<file path="config.mk">
export PLATFORM = ihp-sg13g2
export DESIGN_NAME = key_ctrl
export DESIGN_NICKNAME = d
export VERILOG_FILES = /design/src/rtl/key_pkg.sv /design/src/rtl/ms_tick.sv /design/src/rtl/key_ctrl.sv
export SDC_FILE = /design/constraint.sdc
export NUM_CORES = 1
export LEC_CHECK = 0
export BUFFER_PORTS_ARGS = -buffer_cell sg13g2_buf_2
export CORE_ASPECT_RATIO = 0.8
export CORE_MARGIN = 22
export CORE_UTILIZATION = 35
export CTS_CLUSTER_SIZE = 6
export DETAILED_ROUTE_END_ITERATION = 10
export GPL_ROUTABILITY_DRIVEN = 1
export PLACE_DENSITY = 0.56
export RECOVER_POWER = 50
export SLEW_MARGIN = 20
export SYNTH_ARGS = -nofsm -noshare
export SYNTH_HDL_FRONTEND = slang
export SYNTH_HIERARCHICAL = 1
export SYNTH_SLANG_ARGS = --single-unit
</file>
<file path="constraint.sdc">
create_clock -name clk -period 3.1 [get_ports clk]
set_input_delay 0.31 -clock clk [delete_from_list [all_inputs] [get_ports clk]]
set_output_delay 0.31 -clock clk [all_outputs]
set_load 0.1 [all_outputs]
</file>
<file path="src/rtl/key_pkg.sv">
// Shared types for the key command controller.
// Latency: n/a (types and pure helper functions only).
// Backpressure: n/a.
package key_pkg;

  typedef enum logic [1:0] {
    CMD_SHORT  = 2'd0,
    CMD_LONG   = 2'd1,
    CMD_REPEAT = 2'd2
  } cmd_type_e;

  typedef enum logic [1:0] {
    WAIT_ALL = 2'd0,
    IDLE     = 2'd1,
    PRESS    = 2'd2,
    HOLD     = 2'd3
  } state_e;

  // One pending command as held in the output slot.
  typedef struct packed {
    logic [1:0] key;
    cmd_type_e  typ;
  } cmd_t;

  // True when exactly one active-low key is pressed.
  function automatic logic single_low(input logic [3:0] k);
    case (k)
      4'b1110, 4'b1101, 4'b1011, 4'b0111: single_low = 1'b1;
      default:                            single_low = 1'b0;
    endcase
  endfunction

  // Index of the single pressed key; only meaningful when single_low() is true.
  function automatic logic [1:0] low_index(input logic [3:0] k);
    case (k)
      4'b1101: low_index = 2'd1;
      4'b1011: low_index = 2'd2;
      4'b0111: low_index = 2'd3;
      default: low_index = 2'd0;
    endcase
  endfunction

endpackage

</file>
<file path="src/rtl/ms_tick.sv">
// Millisecond prescaler: one-cycle tick every DIV clocks, restartable by clr.
// Latency: first tick DIV cycles after the clearing edge.
// Backpressure: none; free-running.
module ms_tick #(
  parameter int DIV = 12_000
) (
  input  logic clk,
  input  logic rst_n,
  input  logic clr,
  output logic tick
);

  localparam int W = (DIV > 1) ? $clog2(DIV) : 1;

  logic [W-1:0] cnt;

  assign tick = (cnt == W'(DIV - 1));

  // Count 0..DIV-1 and wrap; clr restarts the millisecond phase.
  always_ff @(posedge clk or negedge rst_n) begin
    if (!rst_n) begin
      cnt <= '0;
    end else if (clr || tick) begin
      cnt <= '0;
    end else begin
      cnt <= cnt + W'(1);
    end
  end

endmodule

</file>
<file path="src/rtl/key_ctrl.sv">
// Turns four debounced active-low keys into SHORT/LONG/REPEAT commands.
// Latency: key_n -> key_q 1 cycle, FSM decision 1 cycle, slot visible next cycle.
// Backpressure: one-entry slot; an event arriving while it is stalled is dropped and flagged on cmd_drop.
module key_ctrl
  import key_pkg::*;
#(
  parameter int CLK_HZ    = 12_000_000,
  parameter int LONG_MS   = 1000,
  parameter int REPEAT_MS = 200
) (
  input  logic       clk,
  input  logic       rst_n,
  input  logic [3:0] key_n,
  input  logic       cmd_ready,
  output logic       cmd_valid,
  output logic [1:0] cmd_key,
  output logic [1:0] cmd_type,
  output logic       cmd_drop
);

  localparam int PRESCALE = CLK_HZ / 1000;
  localparam int HW       = $clog2(LONG_MS + 1);
  localparam int RW       = $clog2(REPEAT_MS + 1);
  localparam logic [HW-1:0] LONG_CNT   = HW'(LONG_MS);
  localparam logic [RW-1:0] REPEAT_CNT = RW'(REPEAT_MS);

  logic [3:0]    key_q;
  logic          key_seen;
  state_e        state;
  logic [1:0]    held;
  logic [HW-1:0] hold_cnt;
  logic [RW-1:0] rep_cnt;
  cmd_t          slot;
  logic          tick;
  logic          presc_clr;
  logic [3:0]    held_mask;
  logic          others_low;
  logic          released;
  logic          evt_vld;
  cmd_type_e     evt_typ;

  assign cmd_key   = slot.key;
  assign cmd_type  = slot.typ;

  assign held_mask  = 4'b0001 << held;
  assign others_low = |(~key_q & ~held_mask);
  assign released   = key_q[held];
  assign presc_clr  = (state == IDLE) && single_low(key_q);

  ms_tick #(.DIV(PRESCALE)) u_ms_tick (
    .clk   (clk),
    .rst_n (rst_n),
    .clr   (presc_clr),
    .tick  (tick)
  );

  // Sample the keys once; key_seen marks that key_q holds a real sample,
  // so a key held through reset is not mistaken for "all released".
  always_ff @(posedge clk or negedge rst_n) begin
    if (!rst_n) begin
      key_q    <= 4'b1111;
      key_seen <= 1'b0;
    end else begin
      key_q    <= key_n;
      key_seen <= 1'b1;
    end
  end

  // Decode which command (if any) the FSM emits this cycle; abort beats release beats timing.
  always_comb begin
    evt_vld = 1'b0;
    evt_typ = CMD_SHORT;
    case (state)
      PRESS: begin
        if (!others_low) begin
          if (released) begin
            evt_vld = 1'b1;
            evt_typ = CMD_SHORT;
          end else if (hold_cnt == LONG_CNT) begin
            evt_vld = 1'b1;
            evt_typ = CMD_LONG;
          end
        end
      end
      HOLD: begin
        if (!others_low && !released && rep_cnt == REPEAT_CNT) begin
          evt_vld = 1'b1;
          evt_typ = CMD_REPEAT;
        end
      end
      default: ;
    endcase
  end

  // Press-tracking FSM with its hold/repeat counters and the registered output slot.
  always_ff @(posedge clk or negedge rst_n) begin
    if (!rst_n) begin
      state     <= WAIT_ALL;
      held      <= 2'd0;
      hold_cnt  <= '0;
      rep_cnt   <= '0;
      cmd_valid <= 1'b0;
      slot      <= '0;
      cmd_drop  <= 1'b0;
    end else begin
      cmd_drop <= 1'b0;
      if (evt_vld) begin
        if (!cmd_valid || cmd_ready) begin
          cmd_valid <= 1'b1;
          slot.key  <= held;
          slot.typ  <= evt_typ;
        end else begin
          cmd_drop <= 1'b1;
        end
      end else if (cmd_ready) begin
        cmd_valid <= 1'b0;
      end

      case (state)
        WAIT_ALL: begin
          if (key_seen && key_q == 4'b1111) state <= IDLE;
        end
        IDLE: begin
          if (single_low(key_q)) begin
            held     <= low_index(key_q);
            hold_cnt <= '0;
            state    <= PRESS;
          end else if (key_q != 4'b1111) begin
            state <= WAIT_ALL;
          end
        end
        PRESS: begin
          if (others_low) begin
            state <= WAIT_ALL;
          end else if (released) begin
            state <= IDLE;
          end else if (hold_cnt == LONG_CNT) begin
            rep_cnt <= '0;
            state   <= HOLD;
          end else if (tick) begin
            // Leaving PRESS at LONG_CNT keeps the count saturated there.
            hold_cnt <= hold_cnt + HW'(1);
          end
        end
        HOLD: begin
          if (others_low) begin
            state <= WAIT_ALL;
          end else if (released) begin
            state <= IDLE;
          end else if (rep_cnt == REPEAT_CNT) begin
            // Wrap without losing a tick that lands on the wrap cycle.
            rep_cnt <= tick ? RW'(1) : '0;
          end else if (tick) begin
            rep_cnt <= rep_cnt + RW'(1);
          end
        end
        default: state <= WAIT_ALL;
      endcase
    end
  end

endmodule
</file>
==> results.toml, run 1 <==
[critical_path]
max_stage_delay_ns = 0.39
crit_type = "reg2reg"
crit_path_max_fanout = 6
cp-start-kind = "register"
cp.required_ns = 3.21
r2r_slack_ns = 1.28
cp_cell_sequence = "nand3_1 > nor4_2 > and2_1 > nand3_1 > a221oi_1 > nand4_1 > mux2_1"
rr_worst_depth = 7
worst_ep_arrival_time_ns = 1.93
crit_path_end_kind = "register"
cp_common_cell = "nand3_1"
crit_buf_inv = 0
crit_end = "hold_cnt[8]"
crit_start = "u_ms_tick/cnt[0]"
critical_path.slowest_cell = "a221oi_1"
critical_path_depth = 7
reg2reg_to = "hold_cnt[8]"
timing.rr.start = "u_ms_tick/cnt[0]"
path_delay_family = "simple AND/OR/NAND/NOR gates"

[global_route]
grt_start_max_net_pins = 9
grt_remaining_overflow = 0
grt_pass1_wl_um = 11600
antenna_found_initial = 0
track_usage = 0.0379
grt_pass1_vias = 2098

[synthesis]
avgSynthCellArea_sq_um = 16.3
synth_ff_type = "dfrbpq_1"
ys_seq_area_frac = 0.478
synth_area_leaders = "dfrbpq_1 48%, nor2_1 5.6%, nand2_1 3.9%"
postSynthCellCount = 296
yosys_warnings = 4
synth.distinct_cells = 36
yosysMostFrequentCell = "dfrbpq_1"
netlist_area_sq_um = 4820
ys_ff_latch = 47
synth_top_area_share = 0.478
yosys-top-cells-count = "47 x dfrbpq_1, 37 x nor2_1, 26 x nand2_1, 19 x inv_1"
syn-num-nets = 303
yosysTopAreaCell = "dfrbpq_1"

[clocking]
clock_sinks = 47
root_buffer = "buf_4"
cts_tree = "done"
cts_hold_buf = 0
insertion_delay_ns = 0.23
clockBufferDepth = 2
cts_resized = 0
postCtsSetupBuffers = 0
clkTransAtPathRegs_ns = 0.05
numCtsBuffers = 9
htreeDepth = 3

[sta]
drv_fanout = 0
setup_violations = 0
setup_tns_ns = 0
finalHoldViolCount = 0
fmax_mhz = 551
clock_skew_ns = 0.00488
drv_slew = 0
tightest_slew_ns = 0.507
min_period_ns = 1.82
max_slew_margin = 0.798
min_period_over_period = 0.586
rsz0062_at_grt = "no"

[floorplanning]
num_rows = 27
die_height_um = 149
core_sq_um = 13400
ios = 13
start_util = 0.360
dieArea_sq_um = 26100
taps = 0
die_w_um = 175

[finish]
nets = 331
nFillCells = 844
drive_gt1_frac = 0.0681
area_delta_synth_final_pct = 3.43
n_antenna_cell = 0

[detailed_routing]
dr.pass1.iters = 4
wl_um = 6980
drtIter0Drc = 82
vias = 2009
drt-wirelength-per-cell_um = 21.6
drc = 0
ant_nets = 0
routed_via_density = 6.22

[power]
combPwrFrac = 0.073
powerDensity_nw_per_um2 = 249
p_sw_frac = 0.171
power_uw = 1240
leakage_uw = 0.542
switchingPower_uw = 212
vdd_drop_max_v = 0.00202
internal_power_uw = 1030
clkPwrFrac = 0.191
seqPwrFrac = 0.736

[placed_design]
place_hpwl_um = 5210
place_congestion = 0.485
portBuffers = 12

[hold_path]
hp-class = "in2reg"

[run]
max-cap-violations = 0

[run_status]
outcome = "complete, no violations"
==> stage by stage <==
step | cells | worst slack (ns) | hold slack [ns] | util | cell area, sq um
2_1_floorplan | 296 | 1.59 | 0.280 | - | 4820
3_3_place_gp | 313 | 1.31 | 0.303 | 0.363 | 4860
3_5_place_dp | 313 | 1.27 | 0.304 | 0.363 | 4860
4_1_cts | 323 | 1.26 | 0.164 | 0.373 | 5000
5_1_grt | 323 | 1.09 | 0.154 | 0.373 | 4980
6_report | 323 | 1.28 | 0.180 | 0.373 | 4980
==> routing by layer <==
metal	vias up	wire length, um	GRT usage
Metal1	1104	-	-
Metal2	891	3520	0.0846
Metal4	0	44	0
Metal3	14	3420	0.0686
Metal5	-	0	0
==> sequential cells by signal, summed over array words and instances, names as in the netlist <==
register,count
u_ms_tick/cnt,14
hold_cnt,10
rep_cnt,8
key_q,4
cmd_key,2
cmd_type,2
held,2
state,2
cmd_drop,1
cmd_valid,1
key_seen,1
==> cells by family after synthesis <==
logic type,share of synthesized area
compound gates,0.0994
xor+xnor,0.0452
buf+inv,0.0659
flops,0.478
mux,0.0384
other cells,0.00151
simple gates,0.272
==> layout make-up <==
cell class | instances | area [sq um] | area share
Clock buffer | 9 | 131 | 0.0262
Clock inverter | 1 | 5.44 | 0.00109
Inverter | 20 | 111 | 0.0222
Multi-Input combinational cell | 214 | 2190 | 0.440
Sequential cell | 47 | 2300 | 0.462
Tie cell | 1 | 7.26 | 0.00146
Timing Repair Buffer | 31 | 236 | 0.0473
==> layout by cell type, fill, tap and decap left out, types with 4 or more instances in the layout <==
cell / n
a21o_1: 9
nand2b_1: 9
nor4_1: 6
a21oi_1: 9
buf_4: 9
xnor2_1: 11
xor2_1: 4
and2_1: 9
nand4_1: 8
buf_1: 25
inv_1: 20
a221oi_1: 5
nor2_1: 37
nor3_1: 10
mux2_1: 7
nand3_1: 18
buf_2: 6
nand2_1: 26
o21ai_1: 18
dfrbpq_1: 47
nor2b_1: 6
==> how the worst min path moves through the flow <==
stage           startpoint           to  slack (ns)  depth (start not counted)
2_1_floorplan   rep_cnt[7]   rep_cnt[7]        0.28                          2
3_3_place_gp   cmd_type[1]  cmd_type[1]        0.30                          1
3_5_place_dp    rep_cnt[7]   rep_cnt[7]        0.30                          2
4_1_cts           key_n[1]     key_q[1]        0.16                          2
5_1_grt           key_n[2]     key_q[2]        0.15                          2
6_report          key_n[1]     key_q[1]        0.18                          2
==> power groups by stage <==
| stage | combinational, uW | clock (uW) | sequential, uW |
|---|---|---|---|
| 2_1_floorplan | 70.5 | 0 | 917 |
| 3_3_place_gp | 89.7 | 0 | 925 |
| 3_5_place_dp | 91.2 | 0 | 924 |
| 4_1_cts | 92.1 | 247 | 913 |
| 5_1_grt | 102 | 267 | 916 |
| 6_report | 90.7 | 237 | 913 |
Note: power is estimated with default switching activity, not from simulation.
==> run 2, diff against run 1 <==
- clock period: 3.1 -> 1.9 ns (I/O delays scaled with it)
==> run 2 against run 1 <==
Net effect: sequential share of layout area decreased by 0.55 points; power increased by 64%; register-to-register slack got worse by 1.0 ns; die area unchanged.
==> results.toml, run 2 (synthesis gave the netlist of run 1 again) <==
[run_status]
outcome = "complete, no violations"

[clocking]
cts_resized = 0
numCtsBuffers = 9
clockBufferDepth = 2
clkTransAtPathRegs_ns = 0.05
root_buffer = "buf_4"
postCtsSetupBuffers = 0
clock_sinks = 47
insertion_delay_ns = 0.24
htreeDepth = 3
cts_hold_buf = 0
cts_tree = "done"

[finish]
reg_top3 = "u_ms_tick/cnt x14, hold_cnt x10, rep_cnt x8"
regMostFlops = "u_ms_tick/cnt"
area_delta_synth_final_pct = 4.67
layout_commonest_cell = "dfrbpq_1"
nFillCells = 862
largest_register_ffs = 14
layout_common_cells = "47 x dfrbpq_1, 37 x nor2_1, 27 x buf_1"
seq_area_sq_um = 2300
drive_gt1_frac = 0.0818
multi_input_area_sq_um = 2190
n_antenna_cell = 0
nets = 338

[sta]
min_period_over_period = 0.853
min_period_ns = 1.62
rsz0062_at_grt = "no"
layout_setup_ws_ns = 0.280
setup_tns_ns = 0
fmax_mhz = 617
finalHoldViolCount = 0
clock_skew_ns = 0.00845
drv_slew = 0
drv_fanout = 0
holdWs_ns = 0.0536
tightest_slew_ns = 0.455
max_slew_margin = 0.818
setup_violations = 0

[placed_design]
place_congestion = 0.487
place_ws_ns = 0.293
place_hpwl_um = 5410
portBuffers = 12

[detailed_routing]
wl_um = 7190
drc = 0
drt-wirelength-per-cell_um = 21.8
vias = 2066
dr.pass1.iters = 4
ant_nets = 0
routed_via_density = 6.26
drtIter0Drc = 88

[run]
max-cap-violations = 0

[critical_path]
cp.required_ns = 2.03
crit_path_end_kind = "register"
reg2reg_to = "hold_cnt[3]"
timing.rr.start = "key_q[3]"
r2r_slack_ns = 0.28
crit_path_max_fanout = 8
crit_type = "reg2reg"
cp-start-kind = "register"
worst_ep_arrival_time_ns = 1.75
rr_worst_depth = 6

[floorplanning]
start_util = 0.360
die_w_um = 175
die_height_um = 149
num_rows = 27
ios = 13
taps = 0
core_sq_um = 13400
dieArea_sq_um = 26100

[global_route]
grt_pass1_wl_um = 12200
grt_remaining_overflow = 0
grt_start_max_net_pins = 9
track_usage = 0.0402
grt_pass1_vias = 2230
antenna_found_initial = 0

[power]
vdd_drop_max_v = 0.00459
powerDensity_nw_per_um2 = 404
leakage_uw = 0.536

[hold_path]
hold_start = "key_n[1]"
hp-class = "in2reg"
min_path_cells = 2
hold_end = "key_q[1]"
-- run 2: worst max path at each step --
stage / startpoint / endpoint / slack (ns)
floorplan: u_ms_tick/cnt[0] / hold_cnt[8] / 0.39
global placement: key_q[3] / hold_cnt[2] / 0.30
detailed placement: key_q[3] / hold_cnt[3] / 0.29
CTS: key_q[3] / hold_cnt[3] / 0.29
global route: u_ms_tick/cnt[0] / hold_cnt[3] / 0.11
finish: key_q[3] / hold_cnt[3] / 0.28
-- run 2: power breakdown --
| group | switching [uW] | total, uW | internal (uW) |
|---|---|---|---|
| combinational | 87.5 | 159 | 71.1 |
| sequential | 56.4 | 1490 | 1430 |
| clock | 215 | 391 | 176 |
| total | 359 | 2040 | 1680 |
-- run 2: per-stage QoR --
stage | cell area [sq um] | total power (uW) | util | instances
6_report | 5040 | 2040 | 0.377 | 330
5_1_grt | 5040 | 2120 | 0.377 | 330
4_1_cts | 5050 | 2060 | 0.377 | 330
3_5_place_dp | 4910 | 1670 | 0.367 | 320
3_3_place_gp | 4910 | 1660 | 0.367 | 320
2_1_floorplan | 4820 | 1610 | - | 296
-- run 2: cell type report --
cell class / instances / share of cell area
flip-flops and latches: 47 / 0.456
multi-input cells: 214 / 0.435
repair buffers: 38 / 0.0586
clock buffers: 9 / 0.0259
inverters: 20 / 0.0219
tie cells: 1 / 0.00144
clock inverters: 1 / 0.00108
-- run 2: worst max-delay path, stage by stage, from the launching register on --
cell,delay [ns]
dfrbpq_1,0.18
buf_1,0.17
o21ai_1,0.11
a221oi_1,0.39
a22oi_1,0.36
nand4_1,0.13
mux2_1,0.18
-- run 2: layer usage --
layer / routed length, um / track usage / part of all wire
Metal4: 71 / 0.000357 / 0.0099
Metal2: 3650 / 0.0920 / 0.51
Metal3: 3470 / 0.0708 / 0.48
Metal5: 0 / 0 / 0
==> run 3, diff against run 2 <==
- CORE_ASPECT_RATIO: 0.8 -> 1.1
==> run 3 against run 2 <==
Net effect: global-route usage about the same; die area decreased by 0.20%; cell area stayed put; count of clock-buffer cells in the layout is the same; non-clock buffer count unchanged; wire length increased by 0.85%; critical endpoint is now hold_cnt[8]; highest routed layer unchanged.
==> results.toml, run 3 (synthesis gave the netlist of run 1 again) <==
[floorplanning]
start_util = 0.358
ios = 13
taps = 0
die_w_um = 156
dieArea_sq_um = 26000
core_sq_um = 13500
num_rows = 32
die_height_um = 167

[sta]
drv_fanout = 0
rsz0062_at_grt = "no"
holdWs_ns = 0.0622
setup_tns_ns = 0
min_period_over_period = 0.898
setup_violations = 0
finalHoldViolCount = 0
tightest_slew_ns = 0.473
drv_slew = 0
fmax_mhz = 586
min_period_ns = 1.71
max_slew_margin = 0.811
clock_skew_ns = 0.00602

[placed_design]
portBuffers = 12
place_congestion = 0.463
place_hpwl_um = 5410
dp.cells = 320
placed_area_sq_um = 4910

[global_route]
track_usage = 0.0405
grt_remaining_overflow = 0
grt_pass1_vias = 2093
grt_pass1_wl_um = 12200
antenna_found_initial = 0
grt_start_max_net_pins = 9

[critical_path]
worst_ep_arrival_time_ns = 1.83
cp-start-kind = "register"
cp.required_ns = 2.02
timing.rr.start = "key_q[2]"
crit_start = "key_q[2]"
crit_type = "reg2reg"
crit_path_max_fanout = 8
crit_path_end_kind = "register"

[finish]
regMostFlops = "u_ms_tick/cnt"
layout_common_cells = "47 x dfrbpq_1, 37 x nor2_1, 27 x buf_1"
layout_commonest_cell = "dfrbpq_1"
nets = 338
fin_cells = 330
reg_top3 = "u_ms_tick/cnt x14, hold_cnt x10, rep_cnt x8"
n_antenna_cell = 0
drive_gt1_frac = 0.0818
nFillCells = 886
area_delta_synth_final_pct = 4.67
stdcell_area_sq_um = 5040
largest_register_ffs = 14

[clocking]
insertion_delay_ns = 0.24
clock_sinks = 47
htreeDepth = 3
clkTransAtPathRegs_ns = 0.05
postCtsSetupBuffers = 0
cts_tree = "done"
cts_hold_buf = 0
cts_resized = 0
numCtsBuffers = 9
clockBufferDepth = 2
root_buffer = "buf_4"

[power]
switchingPower_uw = 357
leakage_uw = 0.538
seqPwrFrac = 0.731
powerDensity_nw_per_um2 = 404
internal_power_uw = 1680
p_sw_frac = 0.175
combPwrFrac = 0.075
vdd_drop_max_v = 0.00289
clkPwrFrac = 0.194

[detailed_routing]
ant_nets = 0
vias = 2060
drtIter0Drc = 59
drc = 0
wl_metal3_um = 3240
route.metal4.wl_um = 52
routed_via_density = 6.24
wl_um = 7250
drt-wirelength-per-cell_um = 22.0
metal2_length_um = 3960
dr.pass1.iters = 4

[run]
max-cap-violations = 0

[hold_path]
hp-class = "in2reg"
hold_start = "key_n[0]"

[run_status]
outcome = "complete, no violations"
-- run 3: layout make-up --
cell class	instances	area, sq um	share of cell area
Sequential cell	47	2300	0.456
Multi-Input combinational cell	214	2190	0.435
Timing Repair Buffer	38	296	0.0586
Clock buffer	9	131	0.0259
Inverter	20	111	0.0219
Tie cell	1	7.26	0.00144
Clock inverter	1	5.44	0.00108
-- run 3: metal layers --
metal | up-vias | track usage | share of wire
Metal5 | - | 0 | 0
Metal4 | 0 | 0 | 0.0072
Metal3 | 17 | 0.0636 | 0.45
Metal2 | 924 | 0.103 | 0.55
Metal1 | 1119 | - | -
-- run 3: power groups by stage --
stage | clock network (uW) | registers, uW | logic (uW)
3_5_place_dp | 0 | 1510 | 155
3_3_place_gp | 0 | 1510 | 153
2_1_floorplan | 0 | 1500 | 115
6_report | 395 | 1490 | 152
4_1_cts | 411 | 1490 | 156
5_1_grt | 445 | 1500 | 173
-- run 3: critical path: stages (launching register included) --
cell and delay [ns]:
dfrbpq_1 0.27, buf_2 0.15, nand2b_1 0.07, o21ai_1 0.09
a221oi_1 0.22, a221oi_1 0.42, nand4_1 0.22, mux2_1 0.16
-- run 3: worst paths after layout --
path	endpoint	slack [ns]	cells after the start
setup / recovery	hold_cnt[8]	0.19	7
hold / removal	key_q[0]	0.06	2
setup reg to reg	hold_cnt[8]	0.19	7
hold reg to reg	u_ms_tick/cnt[0]	0.31	1
max in group asynchronous	hold_cnt[6]	1.06	3
min in group asynchronous	rep_cnt[2]	0.34	1
-- run 3: metrics by stage --
step | util | power, uW | worst slack [ns]
final | 0.374 | 2040 | 0.193
after global routing | 0.374 | 2110 | 0.0857
after CTS | 0.375 | 2060 | 0.198
after detailed placement | 0.365 | 1660 | 0.203
after global placement | 0.365 | 1660 | 0.261
after floorplan | - | 1610 | 0.387
